===== src/rtl/seq_booth_mul_if.sv =====
// ---------------------------------------------------------------------------
// seq_booth_mul_if
//   Handshake/operand bundle between the control unit and the sequential
//   Booth multiplier.
//
//   Signals (DATA_WIDTH = W):
//     start  ctrl -> mul   request, honoured only while the multiplier is idle
//     A      ctrl -> mul   W-bit signed multiplicand
//     B      ctrl -> mul   W-bit signed multiplier
//     busy   mul  -> ctrl  multiply in progress
//     done   mul  -> ctrl  one-cycle pulse, Z freshly updated
//     Z      mul  -> ctrl  2W-bit signed product {HI, LO}
//
//   Modports: master = control unit side, slave = multiplier side.
// ---------------------------------------------------------------------------
interface seq_booth_mul_if #(
    parameter int DATA_WIDTH = 32
);
    logic                    start;
    logic [DATA_WIDTH-1:0]   A;
    logic [DATA_WIDTH-1:0]   B;
    logic                    busy;
    logic                    done;
    logic [2*DATA_WIDTH-1:0] Z;

    modport master (
        output start, A, B,
        input  busy, done, Z
    );

    modport slave (
        input  start, A, B,
        output busy, done, Z
    );
endinterface


===== src/rtl/seq_booth_mul.sv =====
// ---------------------------------------------------------------------------
// seq_booth_mul
//   Sequential signed W x W -> 2W multiplier using radix-4 Booth recoding,
//   retiring two multiplier bits per cycle (N = W/2 iterations).
//
//   Ports:
//     clk    rising-edge clock
//     rst_n  asynchronous active-low reset (discards any operation in flight)
//     bus    seq_booth_mul_if.slave: start/A/B in, busy/done/Z out
//
//   Timing: start accepted in IDLE at edge E -> busy from E, result loaded
//   into Z at edge E+N, done high for the cycle after E+N. Z only changes on
//   completion or reset.
//
//   Build option ZERO_BYPASS_EN: when defined, a start with A==0 or B==0 is
//   answered directly from IDLE (Z=0, done the next cycle, busy stays 0).
// ---------------------------------------------------------------------------
module seq_booth_mul #(
    parameter int DATA_WIDTH = 32
) (
    input  logic          clk,
    input  logic          rst_n,
    seq_booth_mul_if.slave bus
);
    localparam int W  = DATA_WIDTH;
    localparam int PW = W + 2;          // accumulator holds +/-2M without overflow
    localparam int N  = W / 2;
    localparam int CW = $clog2(N + 1);

    generate
        if ((W % 2) != 0 || W < 4) begin : g_bad_width
            $error("seq_booth_mul: DATA_WIDTH must be even and >= 4");
        end
    endgenerate

    typedef enum logic {
        IDLE = 1'b0,
        RUN  = 1'b1
    } state_e;

    state_e          state_q,  state_d;
    logic [PW-1:0]   mcand_q,  mcand_d;
    logic [PW-1:0]   p_q,      p_d;
    logic [W-1:0]    mplier_q, mplier_d;
    logic            qm1_q,    qm1_d;      // q[-1], bit shifted out last step
    logic [CW-1:0]   cnt_q,    cnt_d;
    logic [2*W-1:0]  z_q,      z_d;
    logic            done_q,   done_d;

    // ------------------------------------------------------------------
    // Booth step datapath: select partial product, accumulate, then shift
    // {P, Mplier, q[-1]} right arithmetically by two.
    // ------------------------------------------------------------------
    logic [2:0]      trip;
    logic [PW-1:0]   addend;
    logic [PW-1:0]   sum;
    logic [PW-1:0]   p_shr;
    logic [W-1:0]    mplier_shr;

    always_comb begin
        trip = {mplier_q[1:0], qm1_q};
        case (trip)
            3'b001, 3'b010: addend = mcand_q;
            3'b011:         addend = mcand_q << 1;
            3'b100:         addend = -(mcand_q << 1);
            3'b101, 3'b110: addend = -mcand_q;
            default:        addend = '0;
        endcase
        sum        = p_q + addend;
        p_shr      = {{2{sum[PW-1]}}, sum[PW-1:2]};
        mplier_shr = {sum[1:0], mplier_q[W-1:2]};
    end

    // Short-circuit for zero operands; constant 0 when the option is off.
    logic bypass;
    always_comb begin
`ifdef ZERO_BYPASS_EN
        bypass = (bus.A == '0) || (bus.B == '0);
`else
        bypass = 1'b0;
`endif
    end

    // ------------------------------------------------------------------
    // Next-state / control
    // ------------------------------------------------------------------
    always_comb begin
        state_d  = state_q;
        mcand_d  = mcand_q;
        p_d      = p_q;
        mplier_d = mplier_q;
        qm1_d    = qm1_q;
        cnt_d    = cnt_q;
        z_d      = z_q;
        done_d   = 1'b0;

        case (state_q)
            IDLE: begin
                if (bus.start && bypass) begin
                    z_d    = '0;
                    done_d = 1'b1;
                end else if (bus.start) begin
                    mcand_d  = {{2{bus.A[W-1]}}, bus.A};
                    mplier_d = bus.B;
                    qm1_d    = 1'b0;
                    p_d      = '0;
                    cnt_d    = '0;
                    state_d  = RUN;
                end
            end
            RUN: begin
                p_d      = p_shr;
                mplier_d = mplier_shr;
                qm1_d    = mplier_q[1];
                cnt_d    = cnt_q + CW'(1);
                if (cnt_q == CW'(N - 1)) begin
                    // Final step: low 2W bits of {P, Mplier} are the product.
                    z_d     = {p_shr[W-1:0], mplier_shr};
                    done_d  = 1'b1;
                    state_d = IDLE;
                end
            end
            default: state_d = IDLE;
        endcase
    end

    always_ff @(posedge clk or negedge rst_n) begin
        if (!rst_n) begin
            state_q  <= IDLE;
            mcand_q  <= '0;
            p_q      <= '0;
            mplier_q <= '0;
            qm1_q    <= 1'b0;
            cnt_q    <= '0;
            z_q      <= '0;
            done_q   <= 1'b0;
        end else begin
            state_q  <= state_d;
            mcand_q  <= mcand_d;
            p_q      <= p_d;
            mplier_q <= mplier_d;
            qm1_q    <= qm1_d;
            cnt_q    <= cnt_d;
            z_q      <= z_d;
            done_q   <= done_d;
        end
    end

    assign bus.busy = (state_q == RUN);
    assign bus.done = done_q;
    assign bus.Z    = z_q;
endmodule


===== src/flat_wrapper.sv =====
// flat-port wrapper written by rule: the top's interface ports become plain ports
module seq_booth_mul_flat 
#(
    parameter int DATA_WIDTH = 32
)
  (clk, rst_n, bus_start, bus_A, bus_B, bus_busy, bus_done, bus_Z);
  seq_booth_mul_if #(.DATA_WIDTH(DATA_WIDTH)) bus_i ();
  input  logic clk;
  input  logic rst_n;
  input wire logic [$bits(bus_i.start)-1:0] bus_start;
  input wire logic [$bits(bus_i.A)-1:0] bus_A;
  input wire logic [$bits(bus_i.B)-1:0] bus_B;
  output wire logic [$bits(bus_i.busy)-1:0] bus_busy;
  output wire logic [$bits(bus_i.done)-1:0] bus_done;
  output wire logic [$bits(bus_i.Z)-1:0] bus_Z;
  assign bus_i.start = bus_start;
  assign bus_i.A = bus_A;
  assign bus_i.B = bus_B;
  assign bus_busy = bus_i.busy;
  assign bus_done = bus_i.done;
  assign bus_Z = bus_i.Z;
  seq_booth_mul #(.DATA_WIDTH(DATA_WIDTH)) u_core (.clk(clk), .rst_n(rst_n), .bus(bus_i));
endmodule

===== config.mk =====
export PLATFORM = ihp-sg13g2
export DESIGN_NAME = seq_booth_mul_flat
export DESIGN_NICKNAME = d
export VERILOG_FILES = /design/src/rtl/seq_booth_mul_if.sv /design/src/rtl/seq_booth_mul.sv /design/src/flat_wrapper.sv
export SDC_FILE = /design/constraint.sdc
export NUM_CORES = 1
export LEC_CHECK = 0
export ABC_AREA = 1
export BUFFER_PORTS_ARGS = -buffer_cell sg13g2_buf_1
export CORE_ASPECT_RATIO = 0.6
export CORE_MARGIN = 25
export CORE_UTILIZATION = 40
export CTS_BUF_LIST = sg13g2_buf_4
export DETAILED_ROUTE_END_ITERATION = 12
export SLEW_MARGIN = 20
export SYNTH_ARGS = -nofsm -noshare
export SYNTH_HDL_FRONTEND = slang
export SYNTH_SLANG_ARGS = --single-unit

===== constraint.sdc =====
create_clock -name clk -period 3.1 [get_ports clk]
set_input_delay 0.62 -clock clk [delete_from_list [all_inputs] [get_ports clk]]
set_output_delay 0.62 -clock clk [all_outputs]
set_load 0.02 [all_outputs]

==> results.md, run 1 <==
* Status: complete, but fails checks
* Violated checks: fanout limit, setup timing
* Clock root cell: buf_4
* Remaining antenna violation count at 0
* Nets at 1544
* Total via count in the routed design at 8399
* Slew Limit Fails at 0
* CTS tree: built
* Area growth syn-to-layout at 19.54%
* # Max-Cap Violations at 0
* Worst Setup End Kind: flip-flop
* CP Class: reg -> reg
* Post-synthesis cell type count at 32
* # diodes at 0
* Dpl hpwl at 29.26 mm
* Synth Area per Inst at 15.04 um^2
* Startpoint types: flip-flop
* Area occupied by multi-input gates at 7747 um^2
* Initial Util at 40.92%
* Period minus WS final at 3403 ps
* Worst skew pair latency at 410 ps
* Skew final at 16.27 ps
* Synth area leaders: dfrbpq_1 49%, nand2_1 13%, a21oi_1 4.4%
* Seq. cell area at 8239 um^2
* Critical path peak fanout at 3
* GR Overflow Total at 0
* Clock-pin slew of the registers on the worst-case setup and hold paths at 40 ps
* Share of the synthesized area in the top cell type at 49.43%
* CTS Sinks at 168
* Relative slew margins at 83.12%
* Max-fanout violation count at 1
* Gate count after technology mapping at 1107
* DR iter-0 viols at 378
* Tap cells at 0
* Placed Cells at 1361
* Fraction of layout cells with a size suffix above 1 at 11.59%
* Hold path cells at 2
* Synth Cell Area at 16650 um^2
* Port bufs at 132
* # IOs at 133
* Number of global-route vias before repair at 8898
* First-pass GRT wire length at 57.50 mm
* Synth warn at 1
* Num CTS Buffers at 49
* R2R cell count at 31
* Hold/Removal Path Class: reg -> reg
* Area leader, netlist: dfrbpq_1
* Min Hold Slack at 291.2 ps
* DIE WIDTH at 313.4 um
* Max frequency at 293.8 MHz
* Routed len/inst at 25.58 um
* CP arrival at 3670 ps
* RSZ-0062 raised after global routing: yes
* Via density at 5.660
* Core ar. at 40690 um^2
* Final Util at 48.91%
* CP max-delay cell: dfrbpq_2
* Seq/Total Area, Yosys at 49.43%
* Setup ws final at -303.3 ps
* Seq cells post-synth at 168
* Tcrit/Tclk final at 109.8%
* Final GP Congestion at 0.4989
* Die ar. at 65200 um^2
* Total Routing Usage GR at 7.509%
* Endpoints failing hold at 0
* Final setup fails at 22
* Max H-tree Level at 5
* Worst-Margin Slew at 423.3 ps
* Post-Syn Nets at 1174
* Total iterations of the first detailed-routing run at 4
* Largest net degree at the start of global routing at 17
* Worst Path Required at 3370 ps
* Non-filler instance count after layout at 1484
* Vert. Die Dim at 208.0 um
* Crit path top cell by count: nor2_2
* Number of antenna violations at the first check in global routing at 0
* Critical path's largest stage delay at 190 ps
* Row cnt at 41
* Drt drc at 0
* Final WL at 37.97 mm
* Number of fill cells in the layout at 2451
* Clock Path Buffers at 3
==> sequential cells by signal, summed over array words and instances, names as in the netlist <==
register	cells
u_core.bus.Z	64
u_core.mcand_q	32
u_core.mplier_q	32
u_core.p_q	32
u_core.cnt_q	5
u_core.bus.busy	1
u_core.bus.done	1
u_core.qm1_q	1
==> cell families (layout without fill, tap and decap cells) <==
group | Yosys count | in the layout | synth area share (%)
compound gates | 176 | 176 | 10.28
buf+inv | 128 | 505 | 5.666
xor+xnor | 52 | 52 | 4.533
flops | 168 | 168 | 49.43
mux | 37 | 37 | 4.032
simple gates | 546 | 546 | 26.05
==> placed cells by master (no fill, tap or decap), types with 4 or more instances in the layout <==
master	count
dfrbpq_2	5
dfrbpq_1	163
a21o_1	8
xnor2_1	31
nor2b_2	5
nor3_2	5
and2_1	4
nor2_2	17
buf_2	21
nor2_1	89
a22oi_1	12
buf_1	348
a21oi_2	4
or2_1	17
buf_4	49
nand2b_2	7
o21ai_1	63
xor2_1	21
nand2_1	245
nand3_1	74
a221oi_1	12
nand2b_1	7
inv_2	6
inv_1	80
nand2_2	51
nand4_1	10
nor2b_1	13
mux2_1	37
a21oi_1	77
==> through the flow <==
step | instance area (um^2) | TNS (ps) | setup slack [ps]
after floorplan | 16680 | -2239 | -235.4
after global placement | 18390 | -867.8 | -99.80
after detailed placement | 18390 | -2013 | -175.9
after CTS | 19600 | -1366 | -136.0
after global routing | 19900 | -10700 | -612.8
final | 19900 | -3991 | -303.3
==> path summary, 6_finish.rpt <==
kind | startpoint | endpoint | slack (ps)
setup / recovery | u_core.mcand_q[0] | u_core.bus.Z[58] | -300
hold / removal | u_core.cnt_q[1] | u_core.cnt_q[1] | 290
setup reg to reg | u_core.mcand_q[0] | u_core.bus.Z[58] | -300
hold reg to reg | u_core.cnt_q[1] | u_core.cnt_q[1] | 290
max in group asynchronous | rst_n | u_core.p_q[13] | 1710
min in group asynchronous | rst_n | u_core.p_q[20] | 750
==> worst max-delay path: cells and delay by family (launching register included) <==
family / cells / cell delay, ps
flip-flops: 1 / 190
AO/OA/AOI/OAI: 3 / 270
AND/OR/NAND/NOR: 23 / 2270
buffers and inverters: 3 / 250
XOR/XNOR: 2 / 270
==> cell type report <==
type,count,area share (%)
clock buffer,49,3.573
timing repair buffer,369,13.65
inverter,78,2.215
sequential,168,41.39
multi-input combinational,811,38.92
clock inverter,9,0.2461
==> Yosys cell counts, drive strengths merged <==
| cell | number |
|---|---|
| nand2 | 296 |
| dfrbpq | 168 |
| nor2 | 106 |
| a21oi | 81 |
| inv | 78 |
| nand3 | 74 |
| o21ai | 63 |
| buf | 49 |
| mux2 | 37 |
| xnor2 | 31 |
| xor2 | 21 |
| nor2b | 18 |
| or2 | 18 |
| nand2b | 14 |
| a221oi | 12 |
| a22oi | 12 |
| nand4 | 10 |
| a21o | 8 |
| nor3 | 5 |
| and2 | 4 |
| dlygate4sd2 | 1 |
| nand3b | 1 |
==> layer usage <==
layer,share of wire [%],GRT usage (%),wire length [um]
Metal2,51,17.00,19470
Metal3,47,13.37,17790
Metal4,1.7,0.04020,661
Metal5,0.12,0,45
==> timing repair <==
action | 4_1_cts | 5_1_grt
setup buffers | 49 | 36
resized for setup | 27 | 55
setup endpoints to repair | 18 | 32
hold buffers | 0 | 0
pin swaps | 18 | 29
Power of run 1 is left out: the tool's default activity adds up to more than one toggle a clock period on the data nets, which glitch-free logic cannot reach.
==> run 2: changes to the inputs <==
Settings changed: MAX_ROUTING_LAYER from default to Metal4.
==> results.md, run 2 (synthesis gave the netlist of run 1 again) <==
* Setup ws final at -316.8 ps
* Hold/Removal Path Class: reg -> reg
* Dpl hpwl at 29.26 mm
* Tap cells at 0
* Most frequent cells in the layout: 348 x buf_1, 245 x nand2_1, 163 x dfrbpq_1, 89 x nor2_1, 80 x inv_1
* Skew final at 15.93 ps
* CP arrival at 3690 ps
* Violated checks: fanout limit, setup timing
* Tcrit/Tclk final at 110.2%
* Clock Path Buffers at 3
* # diodes at 0
* Core ar. at 40690 um^2
* CTS tree: built
* Final WL at 38.03 mm
* Number of global-route vias before repair at 8948
* Status: complete, but fails checks
* Max frequency at 292.7 MHz
* Total via count in the routed design at 8394
* Max H-tree Level at 5
* CTS Sinks at 168
* Relative slew margins at 82.40%
* CP max-delay cell: dfrbpq_2
* First-pass GRT wire length at 57.59 mm
* Vert. Die Dim at 208.0 um
* Max reg flops at 64
* Remaining antenna violation count at 0
* Via density at 5.656
* Drt drc at 0
* Largest net degree at the start of global routing at 17
* Final GP Congestion at 0.6152
* Max-fanout violation count at 1
* Nets at 1544
* GR Overflow Total at 0
* Endpoints failing hold at 0
* Worst-Margin Slew at 441.3 ps
* Worst Setup End Kind: flip-flop
* Critical path's largest stage delay at 190 ps
* Die ar. at 65200 um^2
* Startpoint types: flip-flop
* # IOs at 133
* CTS Hold Buffers Added at 0
* Critical path peak fanout at 3
* Crit path top cell by count: nor2_2
* Fraction of layout cells with a size suffix above 1 at 11.59%
* Num CTS Buffers at 49
* # Max-Cap Violations at 0
* Most common cell after layout, fill and taps aside: buf_1
* Initial Util at 40.92%
* Total iterations of the first detailed-routing run at 5
* Worst skew pair latency at 410 ps
* Worst Path Required at 3370 ps
* DR iter-0 viols at 359
* Number of antenna violations at the first check in global routing at 0
* DIE WIDTH at 313.4 um
* Clock-pin slew of the registers on the worst-case setup and hold paths at 40 ps
* Area growth syn-to-layout at 19.54%
* Clock root cell: buf_4
* Total Routing Usage GR at 10.42%
* Port bufs at 132
* Row cnt at 41
* Final setup fails at 20
* Dpl ws at -175.9 ps
* Routed len/inst at 25.62 um
* Period minus WS final at 3417 ps
* Slew Limit Fails at 0
* CP Class: reg -> reg
* RSZ-0062 raised after global routing: yes
[run 2: metal layers]
metal | track usage (%) | vias up | wire length (um)
Metal1 | - | 4489 | -
Metal5 | - | - | 0
Metal3 | 13.40 | 130 | 17880
Metal2 | 16.94 | 3775 | 19500
Metal4 | 0.04020 | 0 | 643
[run 2: metrics by stage]
step / TNS (ps) / cell area, um^2 / cells / utilization (%) / hold WS (ps)
after CTS: -1366 / 19600 / 1468 / 48.18 / 294.8
after global routing: -10720 / 19900 / 1484 / 48.91 / 322.5
after detailed placement: -2013 / 18390 / 1361 / 45.19 / 282.0
after floorplan: -2239 / 16680 / 1107 / - / 265.7
final: -4291 / 19900 / 1484 / 48.91 / 291.2
after global placement: -867.8 / 18390 / 1361 / 45.19 / 277.3
[run 2: timing repair]
item / in CTS / in global routing
pin swaps: 18 / 29
hold endpoints to repair: 0 / 0
setup endpoints to repair: 18 / 32
setup buffers: 49 / 36
gates resized for setup: 27 / 55
[run 2: critical path, delay by kind of cell, from the launching register on]
family | cells | cell delay (ps)
flops | 1 | 190
buf+inv | 3 | 260
xor+xnor | 2 | 270
simple gates | 23 | 2300
compound gates | 3 | 270
[run 2: path summary, 6_finish.rpt]
check / endpoint / start / cells past startpoint / slack (ps)
hold / removal: u_core.cnt_q[1] / u_core.cnt_q[1] / 2 / 290
setup / recovery: u_core.bus.Z[58] / u_core.mcand_q[0] / 31 / -320
setup reg to reg: u_core.bus.Z[58] / u_core.mcand_q[0] / 31 / -320
hold reg to reg: u_core.cnt_q[1] / u_core.cnt_q[1] / 2 / 290
min in group asynchronous: u_core.p_q[20] / rst_n / 2 / 760
max in group asynchronous: u_core.bus.Z[43] / rst_n / 4 / 1710
[run 2: area by class of cell]
class | count | area, um^2
Multi-Input combinational cell | 811 | 7747
Sequential cell | 168 | 8239
Fill cell | 2451 | 20790
Inverter | 78 | 440.9
Clock buffer | 49 | 711.2
Timing Repair Buffer | 369 | 2716
Clock inverter | 9 | 48.99
Power of run 2 is left out for the same reason.
==> run 3: changes to the inputs <==
Settings changed: PLACE_DENSITY_LB_ADDON from default to 0.12.
==> results.md, run 3 (synthesis gave the netlist of run 1 again) <==
* Clock Path Buffers at 3
* Final Util at 48.81%
* Worst skew pair latency at 410 ps
* Die ar. at 65200 um^2
* Drt drc at 0
* Total iterations of the first detailed-routing run at 6
* Dpl hpwl at 29.43 mm
* Worst Setup End Kind: flip-flop
* # diodes at 0
* Vert. Die Dim at 208.0 um
* Remaining antenna violation count at 0
* Status: complete, but fails checks
* Final WL at 37.18 mm
* Final setup fails at 16
* CP arrival at 3570 ps
* Clock-pin slew of the registers on the worst-case setup and hold paths at 50 ps
* R2R Setup Slk at -180 ps
* Number of global-route vias before repair at 9088
* Max H-tree Level at 5
* DR iter-0 viols at 324
* Area occupied by multi-input gates at 7633 um^2
* Hold path start: u_core.cnt_q[1]
* Violated checks: fanout limit, setup timing
* RSZ-0062 raised after global routing: yes
* Period minus WS final at 3277 ps
* # IOs at 133
* Nets at 1553
* Tcrit/Tclk final at 105.7%
* Skew final at 15.69 ps
* Final GP Congestion at 0.6259
* First-pass GRT wire length at 57.36 mm
* Worst Path Required at 3390 ps
* Total Routing Usage GR at 10.34%
* Reg-to-reg startpoint: u_core.mcand_q[0]
* Max frequency at 305.1 MHz
* Clock root cell: buf_4
* Via density at 5.604
* Num CTS Buffers at 49
* DIE WIDTH at 313.4 um
* Total via count in the routed design at 8367
* Critical path's largest stage delay at 190 ps
* R2r endpoint: u_core.p_q[28]
* Seq. cell area at 8239 um^2
* Non-filler instance count after layout at 1493
* TNS Setup at -2094 ps
* Number of fill cells in the layout at 2492
* Slew Limit Fails at 0
* Area growth syn-to-layout at 19.29%
* Port bufs at 132
* Worst-Margin Slew at 417.8 ps
* Row cnt at 41
* R2R cell count at 36
* Most common cell after layout, fill and taps aside: buf_1
* Core ar. at 40690 um^2
* Hold/Removal Path Class: reg -> reg
* Routed len/inst at 24.90 um
* Largest net degree at the start of global routing at 17
* Relative slew margins at 83.34%
* CTS Sinks at 168
* CTS Hold Buffers Added at 0
* # Max-Cap Violations at 0
* CTS tree: built
* Max-fanout violation count at 1
* Most frequent cells in the layout: 361 x buf_1, 266 x nand2_1, 163 x dfrbpq_1, 92 x nor2_1, 79 x a21oi_1
* CP max-delay cell: dfrbpq_2
* Tap cells at 0
* Critical path peak fanout at 3
* Setup ws final at -177.4 ps
* Initial Util at 40.92%
* CP Class: reg -> reg
* Startpoint types: flip-flop
* Fraction of layout cells with a size suffix above 1 at 9.444%
* Hold Path Sink: u_core.cnt_q[1]
* Number of antenna violations at the first check in global routing at 0
* Max reg flops at 64
* Hold path cells at 2
* GR Overflow Total at 0
* Placed Cells at 1405
* Endpoints failing hold at 0
==> run 3: cell types whose count changed in the layout (fill, tap and decap cells not counted), moves of 3 or more <==
cell	before	now
nand2_2	51	30
nor2_2	17	14
buf_1	348	361
buf_2	21	15
nand2_1	245	266
nor2_1	89	92
==> run 3: critical path, delay by kind of cell, from the launching register on <==
family | cells | cell delay, ps
simple gates | 30 | 2490
buf+inv | 5 | 410
flops | 1 | 190
xor+xnor | 1 | 100
==> run 3: repair_timing <==
item                                   CTS  global route
resized for setup                       11            35
pin swaps                               12            32
endpoints found under the hold margin    0             0
setup buffers                           19            16
setup endpoints to repair               16            28
==> run 3: cell type report <==
| type | count | share of cell area, % |
|---|---|---|
| flip-flops and latches | 168 | 41.48 |
| multi-input cells | 811 | 38.43 |
| repair buffers | 378 | 14.02 |
| clock buffers | 49 | 3.581 |
| inverters | 78 | 2.238 |
| clock inverters | 9 | 0.2466 |
==> run 3: stage by stage <==
stage	cell area (um^2)	hold slack, ps	setup slack [ps]
after detailed placement	18720	281.1	-126.6
final	19860	291.5	-177.4
after CTS	19650	293.5	-68.83
after global placement	18720	277.0	-41.80
after floorplan	16680	265.7	-235.4
after global routing	19860	298.8	-467.9
==> run 3: per-layer routing <==
layer   wire (um)  global-route usage, %  up-vias
Metal5          0                      -        -
Metal2      18250                  16.24     3760
Metal1          -                      -     4513
Metal3      18410                  13.78       94
Metal4        521                      0        0
==> run 3: worst max-delay path by stage <==
| stage | startpoint | endpoint | slack (ps) | cells after the start |
|---|---|---|---|---|
| finish | u_core.mcand_q[0] | u_core.p_q[28] | -180 | 36 |
| global placement | u_core.mcand_q[0] | u_core.bus.Z[58] | -40 | 32 |
| CTS | u_core.mcand_q[0] | u_core.p_q[29] | -70 | 31 |
| floorplan | u_core.mcand_q[0] | u_core.bus.Z[61] | -240 | 27 |
| global route | u_core.mcand_q[0] | u_core.bus.Z[62] | -470 | 33 |
| detailed placement | u_core.mcand_q[0] | u_core.bus.Z[58] | -130 | 32 |
Power of run 3 is left out for the same reason.
